This run uses the ASAP7 PDK with modified .lib files. The gates' delay, capacitance and power values were changed, so the results differ from those of the original ASAP7. The other PDK files (.lef, .gds, wire RC) are unchanged.

File: config.mk
export PLATFORM = asap7
export DESIGN_NAME = xlr8_pinshare_arb
export DESIGN_NICKNAME = d
export VERILOG_FILES = /design/src/rtl/xlr8_pinshare_pkg.sv /design/src/rtl/xlr8_pinshare_timer.sv /design/src/rtl/xlr8_pinshare_arb.sv
export SDC_FILE = /design/constraint.sdc
export NUM_CORES = 1
export LEC_CHECK = 0
export BC_NLDM_LIB_FILES = /design/modified/asap7sc7p5t_AO_RVT_FF_nldm_211120.lib /design/modified/asap7sc7p5t_INVBUF_RVT_FF_nldm_220122.lib /design/modified/asap7sc7p5t_OA_RVT_FF_nldm_211120.lib /design/modified/asap7sc7p5t_SIMPLE_RVT_FF_nldm_211120.lib /design/modified/asap7sc7p5t_SEQ_RVT_FF_nldm_220123.lib
export BUFFER_PORTS_ARGS = -buffer_cell BUFx3_ASAP7_75t_R
export CAP_MARGIN = 30
export CELL_PAD_IN_SITES_DETAIL_PLACEMENT = 0
export CELL_PAD_IN_SITES_GLOBAL_PLACEMENT = 2
export CORE_MARGIN = 1.2
export CORE_UTILIZATION = 36
export CORNER = BC
export CTS_BUF_LIST = BUFx16f_ASAP7_75t_R
export CTS_CLUSTER_DIAMETER = 10
export CTS_CLUSTER_SIZE = 28
export DETAILED_ROUTE_END_ITERATION = 12
export GPL_ROUTABILITY_DRIVEN = 0
export PLACE_DENSITY_LB_ADDON = 0.15
export SLEW_MARGIN = 20
export SYNTH_ARGS = -nofsm -noshare
export SYNTH_HDL_FRONTEND = slang
export SYNTH_SLANG_ARGS = --single-unit
File: constraint.sdc
# times in ps, capacitances in fF
create_clock -name Clock -period 150 [get_ports Clock]
set_input_delay 15 -clock Clock [delete_from_list [all_inputs] [get_ports Clock]]
set_output_delay 15 -clock Clock [all_outputs]
set_load 0.5 [all_outputs]
File: src/rtl/xlr8_pinshare_pkg.sv
// Shared types and constants for the analog pin-share arbiter.
package xlr8_pinshare_pkg;

  typedef enum logic [2:0] {
    ST_IDLE    = 3'd0,
    ST_I2C_OWN = 3'd1,
    ST_ISOLATE = 3'd2,
    ST_ADC_OWN = 3'd3,
    ST_RESTORE = 3'd4
  } pinshare_state_t;

  typedef enum logic {
    OWN_I2C = 1'b0,
    OWN_ADC = 1'b1
  } owner_t;

  // Highest ADC channel that maps onto a physical pin (A0-A5)
  localparam logic [2:0] ADC_PIN_CH_MAX = 3'd5;
  // Analog pins shared with the I2C bus
  localparam logic [2:0] I2C_SDA_CH     = 3'd4;
  localparam logic [2:0] I2C_SCL_CH     = 3'd5;

  // Digital-side isolation bits for a channel; internal channels touch no pin
  function automatic logic [5:0] iso_bits(input logic [2:0] ch, input logic [5:0] mask);
    logic [5:0] sel;
    sel = 6'd0;
    if (ch <= ADC_PIN_CH_MAX) sel = 6'd1 << ch;
    return sel & mask;
  endfunction

  // True when sampling this channel requires the I2C pullups to be off
  function automatic logic is_i2c_pin(input logic [2:0] ch);
    return (ch == I2C_SDA_CH) || (ch == I2C_SCL_CH);
  endfunction

endpackage

File: src/rtl/xlr8_pinshare_timer.sv
// Loadable 16-bit down-counter; stops at zero and flags it.
// Shared between settle waits and the grant timeout.
module xlr8_pinshare_timer (
  input  logic        Clock,
  input  logic        RESET_N,
  input  logic        load,
  input  logic [15:0] load_val,
  output logic        zero
);

  logic [15:0] count;

  // Load takes priority; otherwise count down and hold at zero
  always_ff @(posedge Clock or negedge RESET_N) begin
    if (!RESET_N) begin
      count <= 16'd0;
    end else if (load) begin
      count <= load_val;
    end else if (count != 16'd0) begin
      count <= count - 16'd1;
    end
  end

  assign zero = (count == 16'd0);

endmodule

File: src/rtl/xlr8_pinshare_arb.sv
// Arbiter owning the shared analog pin controls (I2C pullups, DIG_IO_OE
// isolation) between one ADC converter and one I2C master.
// Handshake: each req is a level held for the whole transaction; the matching
// gnt is a registered level that rises at least one cycle after req is seen and
// falls on release, done, or timeout. There is no preemption.
module xlr8_pinshare_arb
  import xlr8_pinshare_pkg::*;
#(
  parameter logic [15:0] SETTLE_CYCLES  = 16'd16,
  parameter logic [15:0] TIMEOUT_CYCLES = 16'hFFFF,
  parameter logic [5:0]  ISO_MASK       = 6'h3F
) (
  input  logic       Clock,
  input  logic       RESET_N,
  input  logic       i2c_req,
  output logic       i2c_gnt,
  input  logic       adc_req,
  input  logic [2:0] adc_ch,
  output logic       adc_gnt,
  input  logic       adc_done,
  output logic       i2c_enable,
  output logic [5:0] dig_io_disc,
  output logic       busy,
  output logic       timeout_err,
  output logic [2:0] state_dbg
);

  localparam logic        SETTLE_EN    = (SETTLE_CYCLES != 16'd0);
  localparam logic        TMO_EN       = (TIMEOUT_CYCLES != 16'd0);
  localparam logic [15:0] SETTLE_LOAD  = SETTLE_EN ? (SETTLE_CYCLES - 16'd1) : 16'd0;
  localparam logic [15:0] TIMEOUT_LOAD = TMO_EN ? (TIMEOUT_CYCLES - 16'd1) : 16'd0;

  pinshare_state_t state;
  owner_t          last_owner;
  logic [2:0]      ch_q;
  logic            i2c_mask;
  logic            adc_mask;

  logic            tmr_load;
  logic [15:0]     tmr_val;
  logic            tmr_zero;

  logic i2c_pend, adc_pend, pick_adc;
  logic go_i2c, go_adc, adc_pin, q_pin, tmo;
  logic iso_abort, iso_done;
  logic i2c_rel, i2c_tmo, adc_norm, adc_rel, adc_tmo;

  assign state_dbg = state;

  // Arbitration and per-state exit conditions
  always_comb begin
    i2c_pend  = i2c_req & ~i2c_mask;
    adc_pend  = adc_req & ~adc_mask;
    pick_adc  = adc_pend & (~i2c_pend | (last_owner == OWN_I2C));
    go_i2c    = (state == ST_IDLE) & i2c_pend & ~pick_adc;
    go_adc    = (state == ST_IDLE) & pick_adc;
    adc_pin   = (adc_ch <= ADC_PIN_CH_MAX);
    q_pin     = (ch_q <= ADC_PIN_CH_MAX);
    tmo       = TMO_EN & tmr_zero;
    iso_abort = (state == ST_ISOLATE) & ~adc_req;
    iso_done  = (state == ST_ISOLATE) & adc_req & tmr_zero;
    i2c_rel   = (state == ST_I2C_OWN) & (~i2c_req | tmo);
    i2c_tmo   = (state == ST_I2C_OWN) & i2c_req & tmo;
    adc_norm  = adc_done | ~adc_req;
    adc_rel   = (state == ST_ADC_OWN) & (adc_norm | tmo);
    adc_tmo   = (state == ST_ADC_OWN) & ~adc_norm & tmo;
  end

  // Reload the shared timer on every entry into a timed state
  always_comb begin
    tmr_load = 1'b0;
    tmr_val  = TIMEOUT_LOAD;
    if (go_i2c) begin
      tmr_load = 1'b1;
      tmr_val  = TIMEOUT_LOAD;
    end else if (go_adc) begin
      tmr_load = 1'b1;
      tmr_val  = (adc_pin && SETTLE_EN) ? SETTLE_LOAD : TIMEOUT_LOAD;
    end else if (iso_abort) begin
      tmr_load = 1'b1;
      tmr_val  = SETTLE_LOAD;
    end else if (iso_done) begin
      tmr_load = 1'b1;
      tmr_val  = TIMEOUT_LOAD;
    end else if (adc_rel && q_pin) begin
      tmr_load = 1'b1;
      tmr_val  = SETTLE_LOAD;
    end
  end

  xlr8_pinshare_timer u_timer (
    .Clock    (Clock),
    .RESET_N  (RESET_N),
    .load     (tmr_load),
    .load_val (tmr_val),
    .zero     (tmr_zero)
  );

  // Ownership FSM with registered grants and pin controls
  always_ff @(posedge Clock or negedge RESET_N) begin
    if (!RESET_N) begin
      state       <= ST_IDLE;
      last_owner  <= OWN_I2C;
      ch_q        <= 3'd0;
      i2c_mask    <= 1'b0;
      adc_mask    <= 1'b0;
      i2c_gnt     <= 1'b0;
      adc_gnt     <= 1'b0;
      i2c_enable  <= 1'b1;
      dig_io_disc <= 6'd0;
      busy        <= 1'b0;
      timeout_err <= 1'b0;
    end else begin
      timeout_err <= 1'b0;
      if (!i2c_req) i2c_mask <= 1'b0;
      if (!adc_req) adc_mask <= 1'b0;

      case (state)
        ST_IDLE: begin
          if (go_i2c) begin
            state   <= ST_I2C_OWN;
            i2c_gnt <= 1'b1;
            busy    <= 1'b1;
          end else if (go_adc) begin
            ch_q <= adc_ch;
            busy <= 1'b1;
            if (adc_pin) begin
              dig_io_disc <= iso_bits(adc_ch, ISO_MASK);
              i2c_enable  <= ~is_i2c_pin(adc_ch);
              if (SETTLE_EN) begin
                state <= ST_ISOLATE;
              end else begin
                state   <= ST_ADC_OWN;
                adc_gnt <= 1'b1;
              end
            end else begin
              state   <= ST_ADC_OWN;
              adc_gnt <= 1'b1;
            end
          end
        end

        ST_I2C_OWN: begin
          if (i2c_rel) begin
            state      <= ST_IDLE;
            i2c_gnt    <= 1'b0;
            last_owner <= OWN_I2C;
            busy       <= 1'b0;
            if (i2c_tmo) begin
              timeout_err <= 1'b1;
              i2c_mask    <= 1'b1;
            end
          end
        end

        ST_ISOLATE: begin
          if (iso_abort) begin
            state       <= ST_RESTORE;
            dig_io_disc <= 6'd0;
            i2c_enable  <= 1'b1;
          end else if (iso_done) begin
            state   <= ST_ADC_OWN;
            adc_gnt <= 1'b1;
          end
        end

        ST_ADC_OWN: begin
          if (adc_rel) begin
            adc_gnt    <= 1'b0;
            last_owner <= OWN_ADC;
            if (adc_tmo) begin
              timeout_err <= 1'b1;
              adc_mask    <= 1'b1;
            end
            if (q_pin) begin
              dig_io_disc <= 6'd0;
              i2c_enable  <= 1'b1;
            end
            if (q_pin && SETTLE_EN) begin
              state <= ST_RESTORE;
            end else begin
              state <= ST_IDLE;
              busy  <= 1'b0;
            end
          end
        end

        ST_RESTORE: begin
          if (tmr_zero) begin
            state <= ST_IDLE;
            busy  <= 1'b0;
          end
        end

        default: begin
          state <= ST_IDLE;
          busy  <= 1'b0;
        end
      endcase
    end
  end

endmodule
File: asap7_excerpts/config.mk
# Excerpt of asap7/config.mk
# A value set with ?= is a default, which the design's own settings replace.
export DONT_USE_CELLS          = *x1p*_ASAP7* *xp*_ASAP7*
export DONT_USE_CELLS          += SDF* ICG*
export PLACE_DENSITY ?= 0.60
export MIN_ROUTING_LAYER       ?= M2
export MIN_CLK_ROUTING_LAYER   ?= M4
export MAX_ROUTING_LAYER       ?= M7
File: asap7_excerpts/tech.lef
# Excerpt of asap7/lef/asap7_tech_1x_201209.lef
LAYER M1
  TYPE ROUTING ;
  DIRECTION VERTICAL ;
  PITCH 0.036 ;
  WIDTH 0.018 ;
END M1
LAYER M2
  TYPE ROUTING ;
  DIRECTION HORIZONTAL ;
  WIDTH 0.018 ;
  PITCH 0.045 0.036 ;
END M2
LAYER M3
  TYPE ROUTING ;
  DIRECTION VERTICAL ;
  PITCH 0.036 ;
  WIDTH 0.018 ;
END M3
LAYER M4
  TYPE ROUTING ;
  DIRECTION HORIZONTAL ;
  PITCH 0.048 ;
  WIDTH 0.024 ;
END M4
LAYER M5
  TYPE ROUTING ;
  DIRECTION VERTICAL ;
  PITCH 0.048 ;
  WIDTH 0.024 ;
END M5
LAYER M6
  TYPE ROUTING ;
  DIRECTION HORIZONTAL ;
  PITCH 0.064 ;
  WIDTH 0.032 ;
END M6
LAYER M7
  TYPE ROUTING ;
  DIRECTION VERTICAL ;
  PITCH 0.064 ;
  WIDTH 0.032 ;
  TYPE ROUTING ;
  DIRECTION VERTICAL ;
END M7
# Excerpt of asap7/lef/asap7sc7p5t_28_R_1x_220121a.lef
SITE asap7sc7p5t
  CLASS CORE ;
  SIZE 0.054 BY 0.270 ;
END asap7sc7p5t
File: asap7_excerpts/setRC.tcl
# Excerpt of asap7/setRC.tcl
# Resistance in kohm and capacitance in fF, per um of wire. Final timing uses extracted values instead.
set_layer_rc -layer M2 -resistance 4.62311E-02 -capacitance 1.84542E-01
set_layer_rc -layer M3 -resistance 3.63251E-02 -capacitance 1.53955E-01
set_layer_rc -layer M4 -resistance 2.03083E-02 -capacitance 1.89434E-01
set_layer_rc -layer M5 -resistance 1.93005E-02 -capacitance 1.71593E-01
set_layer_rc -layer M6 -resistance 1.18619E-02 -capacitance 1.76146E-01
set_layer_rc -layer M7 -resistance 1.25311E-02 -capacitance 1.47030E-01
set_wire_rc -signal -resistance 3.23151E-02 -capacitance 1.73323E-01
set_wire_rc -clock -resistance 5.13971E-02 -capacitance 1.44549E-01
File: asap7_excerpts/modified/cells.lib
/* modified .lib (not the original values) */
/* An excerpt, not the whole library; the values are the modified ones that the flow read. Cells:
   for some kinds of gate, the type with the most total area after synthesis of the first run. It
   also covers part of the worst setup path after layout of the first run. Some of that path's arcs
   have their delay table, with only the index points near the path's slews and loads. The other
   tables are samples, cut to their first index points. Units and nominal conditions, the same in
   each file, are given once. Everything else is left out. */
/* /design/modified/asap7sc7p5t_AO_RVT_FF_nldm_211120.lib (modified) */
library (asap7sc7p5t_AO_RVT_FF_nldm_211120) {
  delay_model : table_lookup;
  capacitive_load_unit (1,ff);
  leakage_power_unit : "1pW";
  time_unit : "1ps";
  voltage_unit : "1V";
  input_threshold_pct_fall : 50;
  input_threshold_pct_rise : 50;
  nom_voltage : 0.77;
  output_threshold_pct_fall : 50;
  output_threshold_pct_rise : 50;
  slew_lower_threshold_pct_fall : 10;
  slew_lower_threshold_pct_rise : 10;
  slew_upper_threshold_pct_fall : 90;
  slew_upper_threshold_pct_rise : 90;
  lu_table_template (delay_template_7x7_x1) {
    variable_1 : input_net_transition;
    variable_2 : total_output_net_capacitance;
  }
  power_lut_template (power_template_7x7_x1) {
    variable_1 : input_transition_time;
    variable_2 : total_output_net_capacitance;
  }
  cell (AO21x1_ASAP7_75t_R) {
    area : 0.08748;
    leakage_power () {
      value : 123.023;
    }
    pin (Y) {
      direction : output;
      function : "(A1 * A2) + (B)";
      timing () {
        related_pin : "A1";
        timing_sense : positive_unate;
        timing_type : combinational;
        cell_rise (delay_template_7x7_x1) {
          index_1 ("5, 10, 20");
          index_2 ("0.72, 1.44");
          values ( \
            "7.50636, 8.89112", \
            "8.04084, 9.42786", \
            "8.92576, 10.3382" \
          );
        }
      }
      internal_power () {
        related_pin : "B";
        when : "(!A1 * !A2)";
        rise_power (power_template_7x7_x1) {
          index_1 ("5, 10");
          index_2 ("0.72, 1.44, 2.88");
          values ( \
            "0.0934222, 0.0978173, 0.101629", \
            "0.0889365, 0.092553, 0.096498" \
          );
        }
      }
    }
    pin (A1) {
      direction : input;
      capacitance : 0.632408;
    }
    pin (A2) {
      direction : input;
      capacitance : 0.646856;
    }
    pin (B) {
      direction : input;
      capacitance : 0.647152;
    }
  }
}
/* /design/modified/asap7sc7p5t_INVBUF_RVT_FF_nldm_220122.lib (modified) */
library (asap7sc7p5t_INVBUF_RVT_FF_nldm_211120) {
  lu_table_template (delay_template_7x7_x1) {
    variable_1 : input_net_transition;
    variable_2 : total_output_net_capacitance;
  }
  cell (BUFx6f_ASAP7_75t_R) {
    area : 0.1458;
    leakage_power () {
      value : 318.335;
    }
    pin (Y) {
      direction : output;
      function : "A";
      timing () {
        related_pin : "A";
        timing_sense : positive_unate;
        timing_type : combinational;
        cell_rise (delay_template_7x7_x1) {
          index_1 ("5, 10, 20");
          index_2 ("5.76, 11.52, 23.04");
          values ( \
            "10.8178, 13.2853, 17.8172", \
            "12.1341, 14.5801, 19.1103", \
            "14.2801, 16.7367, 21.2943" \
          );
        }
      }
    }
    pin (A) {
      direction : input;
      capacitance : 1.0532;
    }
  }
  cell (INVx1_ASAP7_75t_R) {
    area : 0.04374;
    leakage_power () {
      value : 43.7057;
    }
    pin (Y) {
      direction : output;
      function : "!A";
      timing () {
        related_pin : "A";
        timing_sense : negative_unate;
        timing_type : combinational;
        cell_rise (delay_template_7x7_x1) {
          index_1 ("5, 10, 20");
          index_2 ("0.72, 1.44");
          values ( \
            "3.65512, 5.04493", \
            "4.69528, 6.22841", \
            "6.1673, 8.20377" \
          );
        }
      }
    }
    pin (A) {
      direction : input;
      capacitance : 0.711065;
    }
  }
}
/* /design/modified/asap7sc7p5t_OA_RVT_FF_nldm_211120.lib (modified) */
library (asap7sc7p5t_OA_RVT_FF_nldm_211120) {
  lu_table_template (delay_template_7x7_x1) {
    variable_1 : input_net_transition;
    variable_2 : total_output_net_capacitance;
  }
  cell (OA21x2_ASAP7_75t_R) {
    area : 0.10206;
    leakage_power () {
      value : 80.5072;
    }
    pin (Y) {
      direction : output;
      function : "(A1 * B) + (A2 * B)";
      timing () {
        related_pin : "A2";
        timing_sense : positive_unate;
        timing_type : combinational;
        cell_rise (delay_template_7x7_x1) {
          index_1 ("5, 10, 20");
          index_2 ("1.44, 2.88, 5.76");
          values ( \
            "13.6929, 15.9783, 19.9122", \
            "14.9333, 17.2184, 21.1479", \
            "17.3869, 19.6661, 23.5974" \
          );
        }
      }
    }
    pin (A1) {
      direction : input;
      capacitance : 0.649275;
    }
    pin (A2) {
      direction : input;
      capacitance : 0.680915;
    }
    pin (B) {
      direction : input;
      capacitance : 0.668137;
    }
  }
}
/* /design/modified/asap7sc7p5t_SIMPLE_RVT_FF_nldm_211120.lib (modified) */
library (asap7sc7p5t_SIMPLE_RVT_FF_nldm_250407) {
  lu_table_template (delay_template_7x7) {
    variable_1 : input_net_transition;
    variable_2 : total_output_net_capacitance;
  }
  power_lut_template (power_template_7x7) {
    variable_1 : input_transition_time;
    variable_2 : total_output_net_capacitance;
  }
  cell (AND3x1_ASAP7_75t_R) {
    area : 0.08748;
    cell_leakage_power : 56.7444;
    leakage_power () {
      value : 56.7444;
    }
    pin (Y) {
      direction : output;
      function : "(A * B * C)";
      timing () {
        related_pin : "C";
        timing_sense : positive_unate;
        timing_type : combinational;
        cell_rise (delay_template_7x7) {
          index_1 ("5, 10");
          index_2 ("0.72, 1.44");
          values ( \
            "11.8227, 13.6202", \
            "12.2848, 14.079" \
          );
        }
      }
    }
    pin (A) {
      direction : input;
      capacitance : 0.489991;
    }
    pin (B) {
      direction : input;
      capacitance : 0.459335;
    }
    pin (C) {
      direction : input;
      capacitance : 0.484063;
    }
  }
  cell (NAND2x1_ASAP7_75t_R) {
    area : 0.08748;
    cell_leakage_power : 81.7855;
    leakage_power () {
      value : 81.7855;
    }
    pin (Y) {
      direction : output;
      function : "(!A) + (!B)";
      timing () {
        related_pin : "B";
        timing_sense : negative_unate;
        timing_type : combinational;
        cell_rise (delay_template_7x7) {
          index_1 ("10, 20");
          index_2 ("2.88, 5.76");
          values ( \
            "12.5012, 19.4666", \
            "15.5383, 22.5166" \
          );
        }
      }
    }
    pin (A) {
      direction : input;
      capacitance : 0.895553;
    }
    pin (B) {
      direction : input;
      capacitance : 0.896856;
    }
  }
  cell (NOR2x1_ASAP7_75t_R) {
    area : 0.08748;
    cell_leakage_power : 47.7078;
    leakage_power () {
      value : 47.7078;
    }
    pin (Y) {
      direction : output;
      function : "(!A * !B)";
      timing () {
        related_pin : "A";
        timing_sense : negative_unate;
        timing_type : combinational;
        cell_rise (delay_template_7x7) {
          index_1 ("5, 10, 20");
          index_2 ("0.72, 1.44");
          values ( \
            "7.2763, 9.30214", \
            "8.58328, 10.6738", \
            "10.2671, 12.7595" \
          );
        }
      }
    }
    pin (A) {
      direction : input;
      capacitance : 0.740819;
    }
    pin (B) {
      direction : input;
      capacitance : 0.750849;
    }
  }
  cell (OR3x1_ASAP7_75t_R) {
    area : 0.08748;
    cell_leakage_power : 99.7452;
    leakage_power () {
      value : 99.7452;
    }
    pin (Y) {
      direction : output;
      function : "(A) + (B) + (C)";
      timing () {
        related_pin : "B";
        timing_sense : positive_unate;
        timing_type : combinational;
        cell_rise (delay_template_7x7) {
          index_1 ("10, 20");
          index_2 ("1.44, 2.88");
          values ( \
            "11.2146, 14.3446", \
            "12.9672, 16.1255" \
          );
        }
      }
    }
    pin (A) {
      direction : input;
      capacitance : 0.62101;
    }
    pin (B) {
      direction : input;
      capacitance : 0.582528;
    }
    pin (C) {
      direction : input;
      capacitance : 0.613955;
    }
  }
  cell (TIEHIx1_ASAP7_75t_R) {
    area : 0.04374;
    cell_leakage_power : 1.11565;
    leakage_power () {
      value : 1.11565;
    }
    pin (H) {
      direction : output;
      function : "1";
    }
  }
  cell (XNOR2x2_ASAP7_75t_R) {
    area : 0.16038;
    cell_leakage_power : 151.278;
    leakage_power () {
      value : 151.278;
    }
    pin (Y) {
      direction : output;
      function : "(A * B) + (!A * !B)";
      timing () {
        related_pin : "A";
        timing_sense : non_unate;
        timing_type : combinational;
        cell_rise (delay_template_7x7) {
          index_1 ("5, 10, 20");
          index_2 ("1.44, 2.88");
          values ( \
            "23.4309, 25.9931", \
            "24.7365, 27.3048", \
            "27.0216, 29.5866" \
          );
        }
      }
      internal_power () {
        related_pin : "B";
        rise_power (power_template_7x7) {
          index_1 ("5, 10, 20");
          index_2 ("1.44, 2.88");
          values ( \
            "0.820006, 0.832947", \
            "0.812173, 0.824339", \
            "0.807424, 0.819834" \
          );
        }
      }
    }
    pin (A) {
      direction : input;
      capacitance : 0.963194;
    }
    pin (B) {
      direction : input;
      capacitance : 0.902763;
    }
  }
}
/* /design/modified/asap7sc7p5t_SEQ_RVT_FF_nldm_220123.lib (modified) */
library (asap7sc7p5t_SEQ_RVT_FF_nldm_220123) {
  lu_table_template (delay_template_7x7) {
    variable_1 : input_net_transition;
    variable_2 : total_output_net_capacitance;
  }
  power_lut_template (passive_power_template_7x1) {
    variable_1 : input_transition_time;
  }
  cell (DFFASRHQNx1_ASAP7_75t_R) {
    area : 0.37908;
    leakage_power () {
      value : 129.656;
    }
    pin (QN) {
      direction : output;
      function : "IQN";
      timing () {
        related_pin : "CLK";
        timing_sense : non_unate;
        timing_type : rising_edge;
        cell_fall (delay_template_7x7) {
          index_1 ("5, 10");
          index_2 ("1.44, 2.88, 5.76");
          values ( \
            "27.0953, 31.3269, 37.7812", \
            "28.1252, 32.3573, 38.8097" \
          );
        }
      }
    }
    pin (CLK) {
      direction : input;
      capacitance : 0.508184;
      internal_power () {
        when : "(!D * !RESETN * !SETN * !QN)";
        rise_power (passive_power_template_7x1) {
          index_1 ("5, 10, 20");
          values ( \
            "0.197355, 0.194499, 0.191733" \
          );
        }
      }
    }
    pin (D) {
      direction : input;
      capacitance : 0.629663;
    }
    pin (RESETN) {
      direction : input;
      capacitance : 0.810938;
    }
    pin (SETN) {
      direction : input;
      capacitance : 1.1761;
    }
    ff (IQN,IQNN) {
      clear : "!SETN";
      clocked_on : "CLK";
      next_state : "!D";
      preset : "!RESETN";
    }
  }
}
The following results are with the modified .lib, not the original.
Word-level counts from Yosys, hierarchy flattened
Index checks and enable logic that the tools add are counted.
Storage, ports and cells
  bits in registers: 36
  output and inout bits: 14
  word-level logic and storage cells: 151
Operators by class
  $add $sub $neg: 1
  order comparisons: 2
  equality and inequality tests: 21
  shift-type cells: 1
  muxes and demuxes: 68
  bitwise gates (word level): 30
  reductions and logical operators: 16
Operators by type and width (number)
  16-bit 2-to-1 mux: 8
  1-bit 2-to-1 mux: 38
  6-bit 2-to-1 mux: 6
  2-bit inequality test (second input constant): 13
  3-bit 2-to-1 mux: 8
  6-bit case mux with 3 select lines: 1
  16-bit zero test: 1
  16-bit nonzero test: 1
  16-bit by 1-bit subtractor with 16-bit output (second input constant): 1
  1-bit AND: 15
  3-bit case mux with 5 select lines: 1
  7-bit AND reduction: 2
  1-bit NOT: 11
  3-bit equality test (second input constant): 3
  3-bit AND reduction: 3
  3-bit by 2-bit equality test with 1-bit output (second input constant): 2
  3-bit less-or-equal comparator (second input constant): 2
  3-bit inequality test (second input constant): 2
  1-bit case mux with 2 select lines: 3
  1-bit case mux with 3 select lines: 2
  6-bit AND reduction: 1
  2-bit nonzero test: 3
  1-bit by 3-bit << shifter with 6-bit output (first input constant): 1
  1-bit case mux with 5 select lines: 1
  7 further kinds: 10

Logic depth before layout (Yosys ltp)
Gate-level depths: netlist of the first run.
  depth in word-level cells: 11
  depth in mapped cells: 8
  mapped depth without buffers: 6

Cells and area by module
A second synthesis of the first run with hierarchy kept.
Unflattened totals
  cell total of the unflattened synthesis: 203
  area total of the unflattened synthesis: 30.254 um^2
Modules (own cells, without submodules)
  xlr8_pinshare_arb: instances 1, cells an instance 122, area each 16.242 um^2
  xlr8_pinshare_timer: instances 1, cells an instance 81, area each 14.011 um^2

Worst setup path after synthesis of the first run
OpenSTA, ideal clock, no wires.
  path kind: reg2reg
  start: register u_timer.count[2]
  end: register dig_io_disc[0]
  arrival: 146.5 ps
  required time: 139.9 ps
  path slack: -6.6 ps
  stages on the path, launching flop included: 8
  path buffers: 1
  cell sequence: DFFASRHQNx1 > AND4x2 > AND5x2 > AND3x1 > OAI21x1 > BUFx6f > OR5x1 > OAI21x1
On the way
  longest elaborated chain between the ends: 5
Ends and longest elaborated chain
  from (decl): line xlr8_pinshare_timer.sv:11  | logic [15:0] count;
  from (signal assigned): line xlr8_pinshare_timer.sv:18  | count <= load_val;
  from (signal assigned): line xlr8_pinshare_timer.sv:20  | count <= count - 16'd1;
  16-bit zero test: line xlr8_pinshare_timer.sv:24  | assign zero = (count == 16'd0);
  1-bit bitwise OR: line xlr8_pinshare_arb.sv:65  | adc_rel = (state == ST_ADC_OWN) & (adc_norm | tmo);
  1-bit AND: line xlr8_pinshare_arb.sv:65
  2-bit inequality test (no line)
  7-bit AND reduction (no line)
  to (signal assigned): line xlr8_pinshare_arb.sv:128  | dig_io_disc <= iso_bits(adc_ch, ISO_MASK);
  to (decl): line xlr8_pinshare_arb.sv:22  | output logic [5:0] dig_io_disc,
No other way between the ends.
A chain may end at the register's enable or synchronous reset.

Final worst setup path of the first run
  start: register i2c_mask
  end: register u_timer.count[10]
On the way
  longest elaborated chain between the ends: 9
Ends and longest elaborated chain
  from (decl): line xlr8_pinshare_arb.sv:36  | logic i2c_mask;
  from (signal assigned): line xlr8_pinshare_arb.sv:105  | i2c_mask <= 1'b0;
  from (signal assigned): line xlr8_pinshare_arb.sv:115  | if (!i2c_req) i2c_mask <= 1'b0;
  from (signal assigned): line xlr8_pinshare_arb.sv:151  | i2c_mask <= 1'b1;
  1-bit NOT *: line xlr8_pinshare_arb.sv:52  | i2c_pend = i2c_req & ~i2c_mask;
  1-bit AND *: line xlr8_pinshare_arb.sv:52
  1-bit NOT: line xlr8_pinshare_arb.sv:54  | pick_adc = adc_pend & (~i2c_pend | (last_owner == OWN_I2C));
  1-bit bitwise OR: line xlr8_pinshare_arb.sv:54
  1-bit AND: line xlr8_pinshare_arb.sv:54
  1-bit AND / 1-bit NOT (equally long branches): line xlr8_pinshare_arb.sv:56, xlr8_pinshare_arb.sv:55
  16-bit 2-to-1 mux, or another cell as far along: line xlr8_pinshare_arb.sv:76  | end else if (go_adc) begin
  16-bit 2-to-1 mux / 1-bit 2-to-1 mux (equally long branches): line xlr8_pinshare_arb.sv:73  | if (go_i2c) begin
  16-bit 2-to-1 mux / 2-bit nonzero test (equally long branches)
Every way passes the cells marked *; elsewhere a longest branch is shown, timed or not.

The excerpt's cells in the synthesized netlist of the first run
Cells by type
  DFFASRHQNx1: number 35, total area 13.268 um^2
  XNOR2x2: number 12, total area 1.925 um^2
  AO21x1: number 19, total area 1.662 um^2
  AND3x1: number 15, total area 1.312 um^2
  OA21x2: number 11, total area 1.123 um^2
  INVx1: number 20, total area 0.875 um^2
  OR3x1: number 10, total area 0.875 um^2
  NAND2x1: number 7, total area 0.612 um^2
  BUFx6f: number 3, total area 0.437 um^2
  NOR2x1: number 4, total area 0.350 um^2
  TIEHIx1: number 1, total area 0.044 um^2
  types not in the excerpt (22): number 69, total area 7.523 um^2
  total: number 206, total area 30.006 um^2

Cell delays on the worst setup path of the routed design of the first run
With extracted wires. A load is pins plus wire; the timer also models wire resistance, so a delay can differ from the table's value at that load.
Start of the path
  path kind: reg2reg
  clock arrival at the launching flip-flop: 24.9 ps
Arcs
  DFFASRHQNx1: timing arc CLK->QN, edge in and out rise->fall, input wire delay 0.0 ps, input slew 7.0 ps, fanout 2, load capacitance 1.59 fF, cell delay 27.9 ps, arrival at the output 52.8 ps
  NAND2x1: timing arc B->Y, edge in and out fall->rise, input wire delay 0.1 ps, input slew 13.4 ps, fanout 4, load capacitance 3.78 fF, cell delay 15.4 ps, arrival at the output 68.3 ps
  BUFx3: timing arc A->Y, edge in and out rise->rise, input wire delay 0.7 ps, input slew 25.3 ps, fanout 2, load capacitance 1.45 fF, cell delay 14.1 ps, arrival at the output 83.1 ps
  OA21x2: timing arc A2->Y, edge in and out rise->rise, input wire delay 0.1 ps, input slew 5.8 ps, fanout 3, load capacitance 2.32 fF, cell delay 15.2 ps, arrival at the output 98.4 ps
  OR3x1: timing arc B->Y, edge in and out rise->rise, input wire delay 0.1 ps, input slew 10.4 ps, fanout 2, load capacitance 2.35 fF, cell delay 13.1 ps, arrival at the output 111.5 ps
  OA21x2: timing arc B->Y, edge in and out rise->rise, input wire delay 0.5 ps, input slew 13.6 ps, fanout 1, load capacitance 0.57 fF, cell delay 14.6 ps, arrival at the output 126.6 ps
  AND3x1: timing arc C->Y, edge in and out rise->rise, input wire delay 0.0 ps, input slew 5.6 ps, fanout 1, load capacitance 1.07 fF, cell delay 12.7 ps, arrival at the output 139.4 ps
  BUFx6f: timing arc A->Y, edge in and out rise->rise, input wire delay 0.0 ps, input slew 7.9 ps, fanout 12, load capacitance 10.34 fF, cell delay 12.0 ps, arrival at the output 151.4 ps
  AO21x1: timing arc A1->Y, edge in and out rise->rise, input wire delay 3.2 ps, input slew 16.1 ps, fanout 1, load capacitance 0.68 fF, cell delay 8.5 ps, arrival at the output 163.0 ps
At the end point
  arrival: 163.1 ps
  required time: 164.9 ps
  path slack: 1.9 ps

The following results are with the modified .lib, not the original.
==> results.md, run 1 <==
- Largest cells by area after synthesis: DFFASRHQNx1, XNOR2x2, AO21x1, AND3x1, OA21x2
- CP dominant cell by count: OA21x2
- Clock Latency Late Sink: 26 ps
- Crit path kind: reg -> reg
- Adder-cell area share of the yosys netlist: 0%
- Residual DRC: 0
- Leakage power total: 24.5 nW
- Worst-path maximum fanout: 12
- Skew final: 2.18 ps
- Vias per cell: 6.13
- Ant diodes: 0
- Number of distinct library cells after synthesis: 33
- Slew Limit Fails: 0
- Global route overflow: 0
- Final worst-path cycle share: roughly 100%
- WP buf/inv: 2
- IO buf count: 21
- Worst hold path class: in -> async
- CP Launch Point: i2c_mask
- Synth warn: 1
- Fin crit period: 148 ps
- Clock root buffer: BUFx16f
- Drt total wl: 617 µm
- WP data required: around 160 ps
- RR Startpoint: i2c_mask
- Max_cap viols: 0
- Die Wd: around 12 µm
- Placed cell count: 363
- Post-synthesis cell area: 30.0 µm²
- Largest net degree at the start of global routing: 36
- Design Power: 1.98 mW
- Final nets: 313
- Critical path cell sequence: NAND2x1 > BUFx3 > OA21x2 > OR3x1 > OA21x2 > AND3x1 > BUFx6f > AO21x1
- Reg2reg setup slack: 2 ps
- Die Ht: 11.5 µm
- Setup violations, final: 0
- Global-route wire length before repair: 1.01 mm
- Vias: 2274
- Dominant cell type by area after synthesis: DFFASRHQNx1
- Per-cell routed wire length: ~1.7 µm
- Cts hold-fix bufs: 0
- Area growth from synthesis to layout: 34.4%
- Delay of the slowest critical-path stage: approximately 28 ps
- Clk slew on worst S/H paths: between 7 and 8 ps
- M3 wire length: 298 µm
- Startpoint types: flop
- XOR/XNOR Fraction of Synth Area: under 10%
- Post-Syn Area per Cell: roughly 0.15 µm²
- Number of cells produced by synthesis: ~210
- Worst-margin pin slew: 79.9 ps
- Slew HR: 75.0%
- CORE AREA: 80.8 µm²
- CTS tree: done
- Reg-to-reg endpoint: u_timer.count[10]
- H-tree level count: 2
- Share of layout cells above drive strength 1: 42.6%
- Largest family of logic cells by synthesized area: simple AND/OR/NAND/NOR gates
- CTS max path bufs: 2
- Starting density of the core: between 30% and 40%
- M2 wire length: 263 µm
- Critical path arrival: 163 ps
- GRT Total Usage: 5.92%
- Hold Worst Slack: 0.0471 ps
- # IOs: 22
- Yosys top cell area share: 44.2%
- Crit-path leading delay family: simple AND/OR/NAND/NOR gates
- Die area: about 130 µm²
- Antenna-violating nets left: 0
- M4 wire len: 36 µm
- Fill cell count: around 470
- Most common cell after layout, fill and taps aside: BUFx3
- Outcome: finished clean
- Unrepaired setup endpoints after global routing: false
- Row count: 33
- Final Util: 49.9%
- Setup tns final: 0 ps
- Fmax: 6750 MHz
- VDD IR max: 12.0 mV
- TritonCTS buffer count: 5
- Drt pass-1 iters: 3
- Post-DP HPWL: roughly 470 µm
- Simple-gate share of the synthesized area: 24.1%
- Commonest cells after routing, fill and taps aside: BUFx3, DFFASRHQNx1, TIEHIx1
- Crit path max-delay cell type: DFFASRHQNx1
- Compound-Gate Fraction of Synth Area: 18.1%
- Non-filler instance count after layout: 371
- Vias in the first global route: 2100
- Final Hold Fails: 0
- Crit path capture type: flop
- R2R cell count: 8
- Sequential area share after synthesis: between 40% and 50%
- 1st-iter DRT viols: 44
- #FFs+latches synth: 35
- Clock sinks: 35
- PD cells: 49100 nW/µm²
## synthesized netlist by cell type (all sizes together)
cell and count:
OA222 1, DFFASRHQN 35, TIEHI 1, AO32 1
OAI21 8, BUF 8, AND5 3, NOR2 4
AO21 19, AND3 15, AO211 1, XNOR2 13
AO221 1, OR2 9, OR4 1, OR3 10
AOI21 6, NAND2 8, AND4 10, INV 23
OA21 11, OR5 4, OA211 3, AND2 11
## per-layer routing
metal / vias up / global-route usage, % / part of all wire, %
M5: 0 / 1.84 / 3.1
M3: 95 / 11.4 / 48
M2: 1282 / 14.1 / 43
M1: 878 / - / -
M7: - / 0 / 0
M6: 0 / 0 / 0
M4: 19 / 1.67 / 5.8
## power by group
part / internal (mW) / switching (mW)
sequential: 0.352 / 0.110
combinational: 0.601 / 0.542
clock: 0.233 / 0.142
total: 1.19 / 0.793
## worst max-delay path by stage
stage	slack [ps]	endpoint	cells past startpoint
floorplan	-3	dig_io_disc[0]	8
global placement	2	u_timer.count[4]	6
detailed placement	0.6	u_timer.count[7]	6
CTS	3	u_timer.count[11]	7
global route	0.1	u_timer.count[11]	8
finish	2	u_timer.count[10]	8
## through the flow
stage / area, µm² / setup slack (ps)
global placement: 38.4 / 2.42
floorplan: 31.5 / -2.84
detailed placement: 38.4 / 0.567
finish: 40.3 / 1.87
global route: 40.3 / 0.105
CTS: 40.3 / 2.81
## final cells by class
class	count	area [µm²]	share of cell area, %
Tap cell	66	1.92	4.77
Tie cell	35	1.53	3.80
Clock buffer	5	1.60	3.98
Multi-Input combinational cell	140	15.0	37.2
Inverter	23	1.05	2.60
Timing Repair Buffer	65	5.86	14.5
Clock inverter	2	0.102	0.253
Sequential cell	35	13.3	32.9
## kinds of logic (layout without fill, tap and decap cells)
family	after synthesis	count (layout)
other	1	35
AO/OA/AOI/OAI	51	52
AND/OR/NAND/NOR	75	75
XOR/XNOR	13	13
flip-flops	35	35
buffers and inverters	31	95
## state kept, by name, summed over array words and instances, names as in the netlist, 2 cells and up
register / count
ch_q: 2
dig_io_disc: 6
u_timer.count: 16
state_dbg: 3
## timing repair
action | in CTS | in global routing
endpoints found under the setup margin | 13 | 14
cloned | 1 | 0
hold endpoints to repair | 0 | 0
pin swaps | 1 | 0
gates resized for setup | 0 | 2
setup buffers | 0 | 0
Power figures use the tool's default switching activity.
==> inputs of run 2 (changes only) <==
--- a/config.mk
+++ b/config.mk
@@ -19,6 +19,7 @@
 export DETAILED_ROUTE_END_ITERATION = 12
 export GPL_ROUTABILITY_DRIVEN = 0
 export PLACE_DENSITY_LB_ADDON = 0.15
+export REMOVE_ABC_BUFFERS = 1
 export SLEW_MARGIN = 20
 export SYNTH_ARGS = -nofsm -noshare
 export SYNTH_HDL_FRONTEND = slang
The following results are with the modified .lib, not the original.
==> run 2 against run 1 <==
Compared with the run above:
- sequential power hardly changed
- worst setup slack better by 1.1 ps
- first-iteration DRC count is 32% higher
- power hardly changed
- die area stayed put
- final cell count stayed put
- critical path type unchanged
==> results.md, run 2 (synthesis results as in run 1) <==
- Worst-margin pin slew: 71.4 ps (was 79.9 ps)
- Outcome: finished clean (unchanged)
- Clk slew on worst S/H paths: 7 ps (about the same)
- 1st-iter DRT viols: 58 (was 44)
- CP dominant cell by count: BUFx3 (was OA21x2)
- Hold Path End: ch_q[1]
- Largest net degree at the start of global routing: 36 (unchanged)
- Final Hold Fails: 0 (unchanged)
- # IOs: 22 (unchanged)
- Max_cap viols: 0 (unchanged)
- Ant diodes: 0 (unchanged)
- Fin crit period: 147 ps (was 148 ps)
- Drt total wl: 621 µm (was 617 µm)
- WP buf/inv: 4 (was 2)
- Reg-to-reg endpoint: u_timer.count[0] (was u_timer.count[10])
- Crit path capture type: flop (unchanged)
- IO buf count: 21 (unchanged)
- Vias in the first global route: 2111 (was 2100)
- Hold Crit Depth: 2
- Leakage power total: 24.4 nW (was 24.5 nW)
- Crit path max-delay cell type: DFFASRHQNx1 (unchanged)
- Commonest cells after routing, fill and taps aside: BUFx3, DFFASRHQNx1, TIEHIx1 (unchanged)
- Vias: 2267 (was 2274)
- Slew Limit Fails: 0 (unchanged)
- M2 wire length: 270 µm (was 263 µm)
- GRT Total Usage: 5.74% (was 5.92%)
- Setup ws final: 3.02 ps (was 1.87 ps)
- Antenna-violating nets left: 0 (unchanged)
- Drt pass-1 iters: 2 (was 3)
- Cts hold-fix bufs: 0 (unchanged)
- TritonCTS buffer count: 5 (unchanged)
- Max FFs per register: 16 (unchanged)
- Reg2reg setup slack: 3 ps (was 2 ps)
- Crit path kind: reg -> reg (unchanged)
- VDD IR max: 9.37 mV (was 12.0 mV)
- Starting density of the core: 37.1% (unchanged)
- Delay of the slowest critical-path stage: 29 ps (was 28 ps)
- Final worst-path cycle share: 98.0% (was 98.8%)
- Skew final: 2.28 ps (was 2.18 ps)
- CTS max path bufs: 2 (unchanged)
- Unrepaired setup endpoints after global routing: true (was false)
- Residual DRC: 0 (unchanged)
- Reg with most FFs: u_timer.count (unchanged)
- Clock Latency Late Sink: 26 ps (about the same)
- Global route overflow: 0 (unchanged)
- Vias per cell: 6.11 (was 6.13)
- Worst hold path class: in -> reg (was in -> async)
- Most common cell after layout, fill and taps aside: BUFx3 (unchanged)
- Clock root buffer: BUFx16f (unchanged)
- Hold wc startpoint: adc_ch[1]
- Row count: 33 (unchanged)
- Share of layout cells above drive strength 1: 42.6% (unchanged)
- M4 wire len: 31 µm (was 36 µm)
- H-tree level count: 2 (unchanged)
- WP data required: 166 ps (was 165 ps)
- Area growth from synthesis to layout: 34.6% (was 34.4%)
- Fmax: 6800 MHz (was 6750 MHz)
- Design Power: 1.98 mW (about the same)
- Critical path arrival: 163 ps (about the same)
- Slew HR: 77.7% (was 75.0%)
- Per-cell routed wire length: 1.67 µm (was 1.66 µm)
- Die Ht: 11.5 µm (unchanged)
- Die area: 133 µm² (unchanged)
- PD cells: 49000 nW/µm² (was 49100 nW/µm²)
- Crit-path leading delay family: compound AO/OA/AOI/OAI gates (was simple AND/OR/NAND/NOR gates)
- Startpoint types: flop (unchanged)
- Post-DP HPWL: 456 µm (was 469 µm)
- Final nets: 312 (was 313)
- Worst-path maximum fanout: 9 (was 12)
- R2R cell count: 8 (unchanged)
- DP Worst Slack: -3.03 ps (was 0.567 ps)
- Setup violations, final: 0 (unchanged)
- CORE AREA: 80.8 µm² (unchanged)
- RR Startpoint: state_dbg[0] (was i2c_mask)
- Die Wd: 11.5 µm (unchanged)
- CTS tree: done (unchanged)
- Global-route wire length before repair: 1.01 mm (about the same)
- Clock sinks: 35 (unchanged)
- M3 wire length: 303 µm (was 298 µm)
- Critical path cell sequence: BUFx6f > INVx2 > AND4x1 > AO221x2 > BUFx3 > AO211x2 > BUFx3 > OA21x2 (was NAND2x1 > BUFx3 > OA21x2 > OR3x1 > OA21x2 > AND3x1 > BUFx6f > AO21x1)
## run 2: worst max path at each step
stage | depth (start not counted) | slack (ps) | startpoint | end
final | 8 | 3 | state_dbg[0] | u_timer.count[0]
after global routing | 7 | -1 | u_timer.count[3] | u_timer.count[12]
after CTS | 8 | 0.2 | state_dbg[0] | u_timer.count[9]
after detailed placement | 6 | -3 | state_dbg[1] | u_timer.count[12]
after global placement | 6 | -1 | u_timer.count[3] | dig_io_disc[0]
after floorplan | 6 | -14 | state_dbg[1] | i2c_enable
## run 2: routing by layer
metal	vias up	part of all wire [%]	global-route usage [%]
M7	-	0	0
M6	0	0	0
M5	0	2.4	1.50
M4	17	5.0	1.40
M3	73	49	11.6
M2	1299	43	13.5
M1	878	-	-
## run 2: per-stage QoR
stage	instances	hold WS (ps)	TNS, ps	util (%)	instance area (µm²)
floorplan	232	-2.28	-226	-	30.6
global placement	360	26.7	-3.24	47.2	38.2
detailed placement	360	26.9	-35.8	47.2	38.2
CTS	370	2.18	0	49.7	40.2
global route	371	2.36	-1.15	50.0	40.4
finish	371	2.57	0	50.0	40.4
## run 2: final cells by class
cell class | instances | area, µm²
Clock buffer | 5 | 1.60
Inverter | 23 | 1.05
Clock inverter | 3 | 0.190
Multi-Input combinational cell | 141 | 15.1
Tap cell | 66 | 1.92
Fill cell | 454 | 40.4
Timing Repair Buffer | 63 | 5.74
Tie cell | 35 | 1.53
Sequential cell | 35 | 13.3
## run 2: timing repair
item / 4_1_cts / 5_1_grt
resized for setup: 1 / 5
pin swaps: 2 / 8
setup buffers: 1 / 0
gates cloned: 1 / 1
setup endpoints to repair: 18 / 21
## run 2: report_power, final
part           total [mW]  switching [mW]  internal, mW
Sequential          0.462           0.110         0.352
Combinational        1.13           0.539         0.591
Clock               0.385           0.150         0.235
Total                1.98           0.799          1.18
==> inputs of run 3 (changes only) <==
--- a/config.mk
+++ b/config.mk
@@ -10,7 +10,6 @@
 export CAP_MARGIN = 30
 export CELL_PAD_IN_SITES_DETAIL_PLACEMENT = 0
 export CELL_PAD_IN_SITES_GLOBAL_PLACEMENT = 2
-export CORE_MARGIN = 1.2
 export CORE_UTILIZATION = 36
 export CORNER = BC
 export CTS_BUF_LIST = BUFx16f_ASAP7_75t_R
The following results are with the modified .lib, not the original.
==> run 3 against run 2 <==
Compared with the run above:
- largest power group unchanged
- clock-buffer cell count did not move
- critical path depth is 1 lower
- power rose by 0.11%
==> results.md, run 3 (synthesis results as in run 1) <==
- Delay of the slowest critical-path stage: 36 ps (was 29 ps)
- Drt pass-1 iters: 2 (unchanged)
- Share of layout cells above drive strength 1: 42.8% (was 42.6%)
- # IOs: 22 (unchanged)
- Reg2reg setup slack: 3 ps (about the same)
- Vias in the first global route: 2126 (was 2111)
- R2R cell count: 7 (was 8)
- WP buf/inv: 1 (was 4)
- Global route overflow: 0 (unchanged)
- Per-cell routed wire length: 1.67 µm (about the same)
- Final Instance Area: 40.5 µm² (was 40.4 µm²)
- WP data required: 165 ps (was 166 ps)
- Fmax: 6820 MHz (was 6800 MHz)
- Critical path cell sequence: AND3x1 > OA211x2 > AO221x2 > BUFx3 > AO211x2 > NAND2x1 > OA21x2 (was BUFx6f > INVx2 > AND4x1 > AO221x2 > BUFx3 > AO211x2 > BUFx3 > OA21x2)
- Most common cell after layout, fill and taps aside: BUFx3 (unchanged)
- Leakage power total: 24.5 nW (was 24.4 nW)
- Clock Latency Late Sink: 26 ps (about the same)
- Cts hold-fix bufs: 0 (unchanged)
- Worst hold path class: in -> reg (unchanged)
- Die Ht: 11.1 µm (was 11.5 µm)
- CORE AREA: 80.8 µm² (unchanged)
- Largest net degree at the start of global routing: 36 (unchanged)
- Setup violations, final: 0 (unchanged)
- Row count: 33 (unchanged)
- Final worst-path cycle share: 97.8% (was 98.0%)
- Non-filler instance count after layout: 372 (was 371)
- H-tree level count: 2 (unchanged)
- Placed cell count: 359 (was 360)
- CTS tree: done (unchanged)
- Hold Path End: ch_q[1] (unchanged)
- IO buf count: 21 (unchanged)
- Vias: 2293 (was 2267)
- Global-route wire length before repair: 984 µm (was 1.01 mm)
- Crit path capture type: flop (unchanged)
- Starting density of the core: 37.1% (unchanged)
- Worst-margin pin slew: 72.6 ps (was 71.4 ps)
- RR Startpoint: state_dbg[0] (unchanged)
- PD cells: 48900 nW/µm² (was 49000 nW/µm²)
- Clk slew on worst S/H paths: 7 ps (about the same)
- Commonest cells after routing, fill and taps aside: BUFx3, DFFASRHQNx1, TIEHIx1 (unchanged)
- Final nets: 314 (was 312)
- M3 wire length: 294 µm (was 303 µm)
- M2 wire length: 270 µm (unchanged)
- Worst-path maximum fanout: 6 (was 9)
- Ant diodes: 0 (unchanged)
- Residual DRC: 0 (unchanged)
- Crit path kind: reg -> reg (unchanged)
- Fin crit period: 147 ps (about the same)
- Die Wd: 11.1 µm (was 11.5 µm)
- Hold wc startpoint: adc_ch[1] (unchanged)
- Clock sinks: 35 (unchanged)
- Vias per cell: 6.16 (was 6.11)
- Drt total wl: 623 µm (was 621 µm)
- 1st-iter DRT viols: 51 (was 58)
- VDD IR max: 10.3 mV (was 9.37 mV)
- Antenna-violating nets left: 0 (unchanged)
- Outcome: finished clean (unchanged)
- Slew HR: 77.3% (was 77.7%)
- Startpoint types: flop (unchanged)
- Setup ws final: 3.31 ps (was 3.02 ps)
- Hold Crit Depth: 2 (unchanged)
- Reg with most FFs: u_timer.count (unchanged)
- Post-DP HPWL: 449 µm (was 456 µm)
- TritonCTS buffer count: 5 (unchanged)
- Clock root buffer: BUFx16f (unchanged)
- Max FFs per register: 16 (unchanged)
- Area growth from synthesis to layout: 34.9% (was 34.6%)
- Max_cap viols: 0 (unchanged)
- CP Launch Point: state_dbg[0] (unchanged)
- Crit path max-delay cell type: DFFASRHQNx1 (unchanged)
- Skew final: 2.11 ps (was 2.28 ps)
- M4 wire len: 40 µm (was 31 µm)
- Placed cell areas: 38.0 µm² (was 38.2 µm²)
- Die area: 124 µm² (was 133 µm²)
- DP Worst Slack: -1.93 ps (was -3.03 ps)
- Crit-path leading delay family: compound AO/OA/AOI/OAI gates (unchanged)
- Reg-to-reg endpoint: u_timer.count[0] (unchanged)
- GRT Total Usage: 6.19% (was 5.74%)
- Final Hold Fails: 0 (unchanged)
- CTS max path bufs: 2 (unchanged)
- Critical path arrival: 162 ps (was 163 ps)
- Slew Limit Fails: 0 (unchanged)
==> run 3: metrics by stage <==
stage	hold slack (ps)	power, mW	util [%]	setup TNS [ps]
5_1_grt	1.95	2.07	50.1	-0.288
4_1_cts	2.35	1.96	49.3	0
2_1_floorplan	-2.28	1.20	-	-226
3_5_place_dp	26.9	1.57	47.0	-17.0
6_report	2.10	1.98	50.1	0
3_3_place_gp	26.7	1.57	47.0	0
==> run 3: worst register-to-register path: stages, from the launching register on <==
cell         delay, ps
DFFASRHQNx1         36
AND3x1              13
OA211x2             23
AO221x2             19
BUFx3               12
AO211x2             12
NAND2x1              8
OA21x2              14
==> run 3: timing repair <==
action | CTS | global route
gates resized for setup | 0 | 5
setup endpoints to repair | 13 | 21
cloned | 1 | 1
setup buffers | 0 | 4
pin swaps | 1 | 7
==> run 3: worst max-delay path by stage <==
| stage | end | slack (ps) | cells after the start |
|---|---|---|---|
| after floorplan | i2c_enable | -14 | 6 |
| after global placement | u_timer.count[12] | 1 | 6 |
| after detailed placement | u_timer.count[11] | -2 | 6 |
| after CTS | busy | 0.9 | 7 |
| after global routing | u_timer.count[0] | -0.3 | 7 |
| final | u_timer.count[0] | 3 | 7 |
==> run 3: report_power, final <==
group,internal (mW),switching (mW),leakage [nW]
logic,0.601,0.536,19.7
clock network,0.233,0.140,2.06
registers,0.352,0.118,2.75
total,1.19,0.794,24.5
==> run 3: per-layer routing <==
| metal | track usage (%) | vias to the layer above | part of all wire [%] |
|---|---|---|---|
| M5 | 1.56 | 0 | 2.6 |
| M6 | 0 | 0 | 0 |
| M2 | 14.8 | 1309 | 43 |
| M7 | 0 | - | 0 |
| M4 | 1.76 | 17 | 6.4 |
| M3 | 12.0 | 86 | 47 |
| M1 | - | 881 | - |
==> run 3: layout make-up <==
class / instances / area, µm²
Multi-Input combinational cell: 141 / 15.2
Fill cell: 452 / 40.4
Timing Repair Buffer: 65 / 5.80
Inverter: 23 / 1.05
Tap cell: 66 / 1.92
Clock inverter: 2 / 0.102
Tie cell: 35 / 1.53
Sequential cell: 35 / 13.3
Clock buffer: 5 / 1.60
